<file path="src/rtl/rob_param.sv">
// rob_param: parametrised reorder buffer.
//   Slots are allocated in order at the tail. Up to WB_PORTS writebacks per
//   cycle complete slots out of order. Slots commit in order from the head.
//   A head entry that carries an exception is reported on except/pc/address
//   and flushes the whole buffer at the following edge.
// Build option:
//   ROB_DUAL_COMMIT_EN - when defined, head+1 may commit in the same cycle as
//   the head through a second commit port (wDstReg1/wData1/wEnable1).
module rob_param #(
    parameter int ARCH_BITS    = 32,
    parameter int REG_IDX_BITS = 5,
    parameter int ROB_SLOTS    = 8,
    parameter int ROB_IDX_BITS = 3,
    parameter int WB_PORTS     = 3
) (
    input  logic                             clk,
    input  logic                             rst,
    input  logic                             clear,
    // allocation from decode/issue
    input  logic                             allocReq,
    output logic                             allocReady,
    output logic [ROB_IDX_BITS-1:0]          allocIdx,
    // writeback ports, port p occupies slice p of each bus
    input  logic [WB_PORTS-1:0]              wbValid,
    input  logic [WB_PORTS*ROB_IDX_BITS-1:0] wbRobIdx,
    input  logic [WB_PORTS-1:0]              wbExcept,
    input  logic [WB_PORTS*ARCH_BITS-1:0]    wbPc,
    input  logic [WB_PORTS*ARCH_BITS-1:0]    wbAddr,
    input  logic [WB_PORTS*ARCH_BITS-1:0]    wbData,
    input  logic [WB_PORTS*REG_IDX_BITS-1:0] wbDst,
    input  logic [WB_PORTS-1:0]              wbWe,
    // exception report of the head entry
    output logic                             except,
    output logic [ARCH_BITS-1:0]             address,
    output logic [ARCH_BITS-1:0]             pc,
    // commit port 0 (oldest entry)
    output logic [REG_IDX_BITS-1:0]          wDstReg0,
    output logic [ARCH_BITS-1:0]             wData0,
    output logic                             wEnable0,
`ifdef ROB_DUAL_COMMIT_EN
    // commit port 1 (head+1, younger than port 0)
    output logic [REG_IDX_BITS-1:0]          wDstReg1,
    output logic [ARCH_BITS-1:0]             wData1,
    output logic                             wEnable1,
`endif
    // occupancy
    output logic [ROB_IDX_BITS:0]            count,
    output logic                             empty
);

    // Width of a writeback port selector; at least one bit so a single-port
    // build still has a legal vector.
    localparam int SEL_BITS = (WB_PORTS > 1) ? $clog2(WB_PORTS) : 1;
    localparam logic [ROB_IDX_BITS:0] FULL_COUNT = (ROB_IDX_BITS + 1)'(ROB_SLOTS);
    localparam logic [ROB_IDX_BITS-1:0] IDX_ONE = ROB_IDX_BITS'(1);

    // ------------------------------------------------------------------
    // Pointer / occupancy state
    // ------------------------------------------------------------------
    logic [ROB_IDX_BITS-1:0] head_reg, head_next;
    logic [ROB_IDX_BITS-1:0] tail_reg, tail_next;
    logic [ROB_IDX_BITS:0]   count_reg, count_next;

    // ------------------------------------------------------------------
    // Per-slot state. Control bits live in packed vectors so a single
    // process owns each of them; the payload is plain storage.
    // ------------------------------------------------------------------
    logic [ROB_SLOTS-1:0]    alloc_reg, alloc_next;
    logic [ROB_SLOTS-1:0]    done_reg, done_next;
    logic [ROB_SLOTS-1:0]    exc_reg;
    logic [ROB_SLOTS-1:0]    we_reg;
    logic [ARCH_BITS-1:0]    slot_pc_reg   [ROB_SLOTS];
    logic [ARCH_BITS-1:0]    slot_addr_reg [ROB_SLOTS];
    logic [ARCH_BITS-1:0]    slot_data_reg [ROB_SLOTS];
    logic [REG_IDX_BITS-1:0] slot_dst_reg  [ROB_SLOTS];

    // ------------------------------------------------------------------
    // Writeback buses split into per-port fields
    // ------------------------------------------------------------------
    logic [ROB_IDX_BITS-1:0] wb_idx  [WB_PORTS];
    logic [ARCH_BITS-1:0]    wb_pc   [WB_PORTS];
    logic [ARCH_BITS-1:0]    wb_addr [WB_PORTS];
    logic [ARCH_BITS-1:0]    wb_data [WB_PORTS];
    logic [REG_IDX_BITS-1:0] wb_dst  [WB_PORTS];

    generate
        for (genvar gi = 0; gi < WB_PORTS; gi++) begin : g_port
            assign wb_idx[gi]  = wbRobIdx[gi*ROB_IDX_BITS +: ROB_IDX_BITS];
            assign wb_pc[gi]   = wbPc[gi*ARCH_BITS +: ARCH_BITS];
            assign wb_addr[gi] = wbAddr[gi*ARCH_BITS +: ARCH_BITS];
            assign wb_data[gi] = wbData[gi*ARCH_BITS +: ARCH_BITS];
            assign wb_dst[gi]  = wbDst[gi*REG_IDX_BITS +: REG_IDX_BITS];
        end
    endgenerate

    // ------------------------------------------------------------------
    // Per-slot writeback arbitration: which port (if any) targets the slot.
    // Ports are scanned from highest to lowest so the lowest index wins.
    // ------------------------------------------------------------------
    logic [ROB_SLOTS-1:0] wb_hit;
    logic [ROB_SLOTS-1:0] wb_accept;
    logic [SEL_BITS-1:0]  wb_sel [ROB_SLOTS];

    generate
        for (genvar gi = 0; gi < ROB_SLOTS; gi++) begin : g_slot
            logic                hit;
            logic [SEL_BITS-1:0] sel;

            // Pick the lowest-numbered valid port addressing this slot
            always_comb begin
                hit = 1'b0;
                sel = '0;
                for (int p = WB_PORTS - 1; p >= 0; p--) begin
                    if (wbValid[p] && (wb_idx[p] == ROB_IDX_BITS'(gi))) begin
                        hit = 1'b1;
                        sel = SEL_BITS'(p);
                    end
                end
            end

            assign wb_hit[gi]    = hit;
            assign wb_sel[gi]    = sel;
            // Only slots already allocated before this edge take a writeback
            assign wb_accept[gi] = hit & alloc_reg[gi];
        end
    endgenerate

    // ------------------------------------------------------------------
    // Commit decision, purely from the current head state
    // ------------------------------------------------------------------
    logic                 head_ok;
    logic                 commit0;
    logic                 commit1;
    logic                 flush;
    logic [1:0]           n_commit;
    logic [ROB_SLOTS-1:0] retire_mask;
`ifdef ROB_DUAL_COMMIT_EN
    logic [ROB_IDX_BITS-1:0] head1;
`endif

    // Head commit / exception detection and optional second commit
    always_comb begin
        head_ok     = alloc_reg[head_reg] & done_reg[head_reg];
        commit0     = head_ok & ~exc_reg[head_reg];
        flush       = head_ok & exc_reg[head_reg];
        commit1     = 1'b0;
        retire_mask = '0;
        if (commit0) begin
            retire_mask[head_reg] = 1'b1;
        end
`ifdef ROB_DUAL_COMMIT_EN
        head1 = head_reg + IDX_ONE;
        // head+1 rides along only behind a clean head commit
        commit1 = commit0 & alloc_reg[head1] & done_reg[head1] & ~exc_reg[head1];
        if (commit1) begin
            retire_mask[head1] = 1'b1;
        end
`endif
        n_commit = {1'b0, commit0} + {1'b0, commit1};
    end

    // ------------------------------------------------------------------
    // Allocation handshake; readiness looks at the current count only, so a
    // commit in the same cycle never opens a slot for a full buffer.
    // ------------------------------------------------------------------
    logic alloc_fire;

    assign allocReady = (count_reg != FULL_COUNT);
    assign allocIdx   = tail_reg;
    assign alloc_fire = allocReq & allocReady;
    assign count      = count_reg;
    assign empty      = (count_reg == '0);

    // Commit and exception outputs driven from the head slot(s)
    always_comb begin
        except   = flush;
        pc       = slot_pc_reg[head_reg];
        address  = slot_addr_reg[head_reg];
        wDstReg0 = slot_dst_reg[head_reg];
        wData0   = slot_data_reg[head_reg];
        wEnable0 = commit0 & we_reg[head_reg];
`ifdef ROB_DUAL_COMMIT_EN
        wDstReg1 = slot_dst_reg[head1];
        wData1   = slot_data_reg[head1];
        wEnable1 = commit1 & we_reg[head1];
`endif
    end

    // Next-state for pointers, occupancy and per-slot alloc/done bits
    always_comb begin
        head_next  = head_reg + ROB_IDX_BITS'(n_commit);
        tail_next  = alloc_fire ? (tail_reg + IDX_ONE) : tail_reg;
        count_next = count_reg + (ROB_IDX_BITS + 1)'(alloc_fire)
                               - (ROB_IDX_BITS + 1)'(n_commit);
        alloc_next = alloc_reg;
        done_next  = done_reg | wb_accept;
        // A fresh allocation starts incomplete
        if (alloc_fire) begin
            alloc_next[tail_reg] = 1'b1;
            done_next[tail_reg]  = 1'b0;
        end
        // Retired slots become free
        alloc_next = alloc_next & ~retire_mask;
        done_next  = done_next & ~retire_mask;
    end

    // Control state register; reset, clear and an exception flush all empty the buffer
    always_ff @(posedge clk) begin
        if (rst || clear || flush) begin
            head_reg  <= '0;
            tail_reg  <= '0;
            count_reg <= '0;
            alloc_reg <= '0;
            done_reg  <= '0;
        end else begin
            head_reg  <= head_next;
            tail_reg  <= tail_next;
            count_reg <= count_next;
            alloc_reg <= alloc_next;
            done_reg  <= done_next;
        end
    end

    // Payload capture; contents are only observed once done is set, so no reset
    always_ff @(posedge clk) begin
        for (int s = 0; s < ROB_SLOTS; s++) begin
            if (wb_accept[s]) begin
                exc_reg[s]       <= wbExcept[wb_sel[s]];
                we_reg[s]        <= wbWe[wb_sel[s]];
                slot_pc_reg[s]   <= wb_pc[wb_sel[s]];
                slot_addr_reg[s] <= wb_addr[wb_sel[s]];
                slot_data_reg[s] <= wb_data[wb_sel[s]];
                slot_dst_reg[s]  <= wb_dst[wb_sel[s]];
            end
        end
    end

endmodule

</file>
<file path="config.mk">
export PLATFORM = ihp-sg13g2
export DESIGN_NAME = rob_param
export DESIGN_NICKNAME = d
export VERILOG_FILES = /design/src/rtl/rob_param.sv
export SDC_FILE = /design/constraint.sdc
export NUM_CORES = 2
export LEC_CHECK = 0
export BUFFER_PORTS_ARGS = -buffer_cell sg13g2_buf_2
export CELL_PAD_IN_SITES_DETAIL_PLACEMENT = 0
export CELL_PAD_IN_SITES_GLOBAL_PLACEMENT = 2
export CORE_ASPECT_RATIO = 1.25
export CORE_UTILIZATION = 38
export DETAILED_ROUTE_END_ITERATION = 7
export PLACE_DENSITY = 0.76
export SETUP_SLACK_MARGIN = 0.1
export SYNTH_ARGS = -nofsm -noshare
export SYNTH_HDL_FRONTEND = slang
export SYNTH_SLANG_ARGS = --single-unit
</file>
<file path="constraint.sdc">
create_clock -name clk -period 1.7 [get_ports clk]
set_clock_uncertainty 0.15 [all_clocks]
set_input_delay 0.17 -clock clk [delete_from_list [all_inputs] [get_ports clk]]
set_output_delay 0.17 -clock clk [all_outputs]
set_load 0.005 [all_outputs]
</file>
# --- Word level (Yosys, flattened, before mapping) ---
# Memories as Yosys holds them, arrays and structs flattened. A register that Yosys moved wholly into a read port is not among the register bits.
# Index checks and enable logic that the tools add are counted.
word_totals:
  input_bits: 325
  n_memories: 4
  word_cells: 343
  output_inout_bits: 112
  regBits: 42
  ram_bits: 808
op_classes:
  n_lt_le_gt_ge: 20
  n_mux: 211
  eq_ne: 22
  n_reduce_logical: 32
  bitwise: 29
  addsub: 4
memory_table:
  columns: ["name", "words", "word_bits", "read_ports", "rd_clocked_by_memory_dff", "write_ports", "line_no", "text"]
  rows:
  - ["slot_addr_reg", 8, 32, 1, 1, 8, "73", "logic [ARCH_BITS-1:0] slot_addr_reg [ROB_SLOTS];"]
  - ["slot_data_reg", 8, 32, 1, 1, 8, "74", "logic [ARCH_BITS-1:0] slot_data_reg [ROB_SLOTS];"]
  - ["slot_pc_reg", 8, 32, 1, 1, 8, "72", "logic [ARCH_BITS-1:0] slot_pc_reg [ROB_SLOTS];"]
  - ["slot_dst_reg", 8, 5, 1, 1, 8, "75", "logic [REG_IDX_BITS-1:0] slot_dst_reg [ROB_SLOTS];"]
ops:
  columns: ["cell", "n"]
  rows:
  - ["$bmux 32 s2", 24]
  - ["$mux 32", 48]
  - ["$bmux 5 s2", 8]
  - ["$mux 5", 16]
  - ["$mux 1", 62]
  - ["$mux 2", 24]
  - ["$eq 3x3->1 const B", 12]
  - ["$bmux 1 s2", 16]
  - ["$logic_and 1x1->1", 26]
  - ["$and 8x8->8", 3]
  - ["$ge 3x3->1 const B", 8]
  - ["$lt 2x3->1 const B", 8]
  - ["$mux 8", 3]
  - ["$not 2->3", 8]
  - ["$eq 3x2->1 const B", 6]
  - ["$not 8->8", 2]
  - ["$or 8x8->8", 2]
  - ["$and 1x1->1", 13]
  - ["$bmux 1 s3", 4]
  - ["$mux 3", 4]
  - ["$eq 3x1->1 const B", 3]
  - ["$logic_not 3->1", 3]
  - ["$lt 3x4->1 const B", 2]
  - ["$demux 1 s3", 2]
  - ["9 further kinds", 11]

# --- Logic depth before layout (Yosys ltp) ---
depth:
  depth_word: 10
  mapped_depth: 11

# --- Worst setup path before layout ---
# Ideal clock, no wire load.
synth_timing:
  path_kind: "register to output"
  start: "register head_reg[0] (netlist name)"
  end: "output port address[26]"
  required_time_ps: 1380
  path_stages_with_launch: 7
  t_arrival_ps: 1162
  path_slack_ps: 218
  cell_sequence: "dfrbpq_1 buf_8 buf_16 buf_2 buf_1 mux4_1 mux2_1"
synth_rtl:
  columns: ["element", "line_no", "text"]
  rows:
  - ["end, declared", "34", "output logic [ARCH_BITS-1:0] address,"]

# --- Worst setup path after layout ---
layout_timing:
  start: "register head_reg[0]"
  end: "output port wEnable0"
layout_via:
  elab_chain_cells: 5
  elab_cells_between_ends: 12
  classes_between: "8 x mux; 4 x bitwise"
layout_rtl:
  columns: ["element", "line_no", "text"]
  rows:
  - ["start, declared", "60", "logic [ROB_IDX_BITS-1:0] head_reg, head_next;"]
  - ["start signal, assigned", "216", "head_reg <= head_next;"]
  - ["$bmux 1 s3 (on tied branches)", "143, 144", null]
  - ["$mux 1 (on tied branches)", "143, 144", null]
  - ["$and 1x1->1 or $not 1->1 (tied branches)", "143, 144", null]
  - ["$and 1x1->1", "144", "commit0 = head_ok & ~exc_reg[head_reg];"]
  - ["$and 1x1->1 *", "181", "wEnable0 = commit0 & we_reg[head_reg];"]
  - ["end, declared", "39", "output logic wEnable0,"]
# Every way passes the cells marked *; elsewhere a longest branch is shown, timed or not. The select of a mux whose other input is x is not followed.

==> metrics.md <==
| Metric | Value |
|---|---|
| Total track usage | `0.123` |
| Most common cell after layout, fill and taps aside | `o21ai_1` |
| GRT overflow | `0` |
| Switching part of the total power | `0.190` |
| Clk sink count | `850` |
| Final ANT Viol Nets | `0` |
| Slew @ Worst Pin | `~380 ps` |
| I/O Buffers | `~440` |
| Initial DRT Pass Iterations | `5` |
| Period Utilization, post-route | `1.16` |
| Kind of critical path | `reg2out` |
| CP Data Arrival Time | `1650 ps` |
| DRC | `0` |
| Max-Cap Viols | `0` |
| Top cell type's share of synthesized area | `0.392` |
| CTS tree | `done` |
| R2r worst-path depth | `11` |
| Int Power | `0.0439 W` |
| Clk pwr share | `0.325` |
| Area Growth Syn to Fin | `34.4%` |
| CP max FO | `5` |
| # nets final | `8860` |
| Most frequent cells in the layout | `o21ai_1 (1246), mux2_1 (904), tiehi (850)` |
| First-pass GRT wire length | `443 mm` |
| Post-route cell area | `143000 um^2` |
| Die Area | `318000 um^2` |
| DP Area | `approximately 120000 um^2` |
| Largest area contributor in the netlist | `dfrbpq_1` |
| Core area | `279000 um^2` |
| CTS Root Cell | `buf_16` |
| Vias | `about 52000` |
| Dpl hpwl | `237 mm` |
| Failing checks | `max-fanout violations, negative setup slack` |
| End point of the critical path | `wEnable0` |
| Die width | `a little over 500 um` |
| Post-synthesis cell area | `106000 um^2` |
| RR Endpoint | `alloc_reg[4]$_SDFF_PP0_` |
| Min-Delay Path Class | `reg2reg` |
| Seq. cell area | `41600 um^2` |
| Final worst slack | `-270 ps` |
| Yosys warns | `1` |
| Final Max Tran Viols | `0` |
| Net Sw Power | `0.0103 W` |
| Max VDD drop | `about 15 mV` |
| Synth area leaders | `dfrbpq_1 (39%), mux2_1 (16%), o21ai_1 (11%), mux4_1 (7.4%), nand2_1 (5.1%)` |
| Final-report hold violation count | `0` |
| Syn Inst Count | `6391` |
| Outcome | `finished, violations left` |
| Via density | `roughly 6.1` |
| Final wirelength | `313 mm` |
| Final min period | `1970 ps` |
| Setup TNS | `-18460 ps` |
| Vias in the first global route | `52100` |
| Io pins | `~440` |
| Worst path required time | `1380 ps` |
| Flops & latches, synth | `850` |
| RSZ-0062 raised after global routing | `yes` |
| Register area share after synthesis | `0.392` |
| Comb power frac | `0.134` |
| Mean routed wirelength per cell | `around 37 um` |
| Layout cell share with drive strength beyond 1 | `0.176` |
| Initial Util | `0.381` |
| Pwr/cell area | `379 nW/um^2` |
| Crit end category | `primary output` |
| Largest net degree at the start of global routing | `17` |
| Headroom to the max-slew limit | `0.849` |
| Max-fanout violation count | `1` |
| Tapcells | `0` |
| Netlist cell types | `35` |
| Hold slack | `around 130 ps` |
| Initial antenna violation count | `3` |
| CP Launch Point | `head_reg[0]$_SDFF_PP0_` |
| Pleak | `9760 nW` |
| Final GP Congestion | `0.513` |
| Worst-Skew Late Latency | `a little under 400 ps` |
| Clock transition at the registers of the reported paths | `roughly 30 ps` |
| R2R setup slack | `-140 ps` |
| CTS buffer count | `between 100 and 150` |
| CP Launch Type | `register` |
| Finish-stage setup viols | `120` |
| Worst r2r src | `head_reg[0]$_SDFF_PP0_` |
| H-Tree Depth | `4` |
| Die Span Y | `around 630 um` |
| Share of total power in sequential cells | `0.542` |
| Fmax | `0.508 GHz` |
| Rows | `156` |
| Initial DRC Count | `slightly above 3000` |
| Avg Inst Size Synth | `16.6 um^2` |
| Multi-input gate area | `55400 um^2` |
| Max Root-Sink Buffers | `3` |
| FILL cells | `between 15000 and 20000` |
## power groups by stage
| stage | registers (W) | clock network, W | logic, W |
|---|---|---|---|
| 3_3_place_gp | 0.0296 | 0 | 0.00622 |
| 5_1_grt | 0.0295 | 0.0185 | 0.00790 |
| 6_report | 0.0294 | 0.0176 | 0.00725 |
| 2_1_floorplan | 0.0294 | 0 | 0.00404 |
| 4_1_cts | 0.0294 | 0.0177 | 0.00717 |
| 3_5_place_dp | 0.0296 | 0 | 0.00627 |
## logic make-up (layout without fill, tap and decap cells)
group,count (synthesis),after routing,share of synthesized area
simple gates,1809,1809,0.141
other cells,1,851,0.0000682
buf+inv,903,2202,0.0903
flops,850,850,0.392
compound gates,1689,1689,0.145
xor+xnor,6,6,0.000819
mux,1133,1133,0.232
## worst max-delay path, cell delays in order, from the launching register on
cell and delay, ps:
dfrbpq_2 200, buf_8 90, nand3_1 180, nand3_1 120
and4_1 200, nand3_1 180, buf_8 130, a21oi_2 70
buf_2 90
## stage by stage
step | cells | setup slack, ps | total power [W] | util
3_3_place_gp | 7806 | -286 | 0.0358 | 0.442
4_1_cts | 8502 | -361 | 0.0543 | 0.506
3_5_place_dp | 7816 | -452 | 0.0359 | 0.442
6_report | 8540 | -270 | 0.0543 | 0.513
5_1_grt | 8540 | -495 | 0.0559 | 0.513
2_1_floorplan | 7240 | 218 | 0.0334 | -
## per-layer routing
layer	wire length, um	vias to the layer above	track usage
Metal5	96	-	0
Metal4	11600	10	0.00307
Metal3	139000	1394	0.200
Metal2	163000	24600	0.297
Metal1	-	26400	-
## how the worst min path moves through the flow
stage                              startpoint                              to  slack, ps  cells past startpoint
2_1_floorplan            exc_reg[1]$_DFFE_PP_            exc_reg[1]$_DFFE_PP_        110                      2
3_3_place_gp    slot_data_reg[5][1]$_DFFE_PP_   slot_data_reg[5][1]$_DFFE_PP_        120                      2
3_5_place_dp   slot_addr_reg[1][28]$_DFFE_PP_  slot_addr_reg[1][28]$_DFFE_PP_        130                      2
4_1_cts                           wbRobIdx[8]          done_reg[6]$_SDFF_PP0_         20                      7
5_1_grt                           wbRobIdx[8]          done_reg[6]$_SDFF_PP0_         60                      7
6_report       slot_addr_reg[3][13]$_DFFE_PP_  slot_addr_reg[3][13]$_DFFE_PP_        130                      2
## synthesized netlist by cell type
| master | count |
|---|---|
| buf_8 | 55 |
| a21oi_2 | 2 |
| inv_1 | 14 |
| o21ai_1 | 1246 |
| xnor2_1 | 6 |
| a221oi_1 | 5 |
| nor4_2 | 4 |
| and3_1 | 1 |
| a21o_1 | 4 |
| nor2b_2 | 7 |
| buf_16 | 9 |
| nand3b_1 | 4 |
| mux4_1 | 206 |
| or2_1 | 520 |
| nor2_2 | 2 |
| nand2b_1 | 10 |
| nor3_1 | 10 |
| a21oi_1 | 425 |
| nor2b_1 | 119 |
| and4_1 | 2 |
| nand2_1 | 748 |
| nand3_1 | 17 |
| nand2_2 | 1 |
| mux2_1 | 927 |
| nor4_1 | 6 |
| buf_1 | 376 |
| nor2_1 | 129 |
| a22oi_1 | 7 |
| buf_4 | 187 |
| dfrbpq_1 | 850 |
| buf_2 | 262 |
| nand4_1 | 4 |
| nor3_2 | 1 |
| and2_1 | 224 |
| tiehi | 1 |
## cell type report
type / count / area share
diodes: 1 / 0.0000381
clock buffers: 130 / 0.0412
inverters: 14 / 0.000698
multi-input cells: 4637 / 0.387
flip-flops and latches: 850 / 0.291
tie cells: 850 / 0.0431
repair buffers: 2058 / 0.236
## timing repair
item                                   in CTS  in global routing
resized for setup                         331                128
hold buffers                              481                  0
gates cloned                                0                  0
setup buffers                              75                 38
setup endpoints to repair                 132                245
endpoints found under the hold margin     830                  0
pin swaps                                  12                 26
Power figures use the tool's default switching activity.
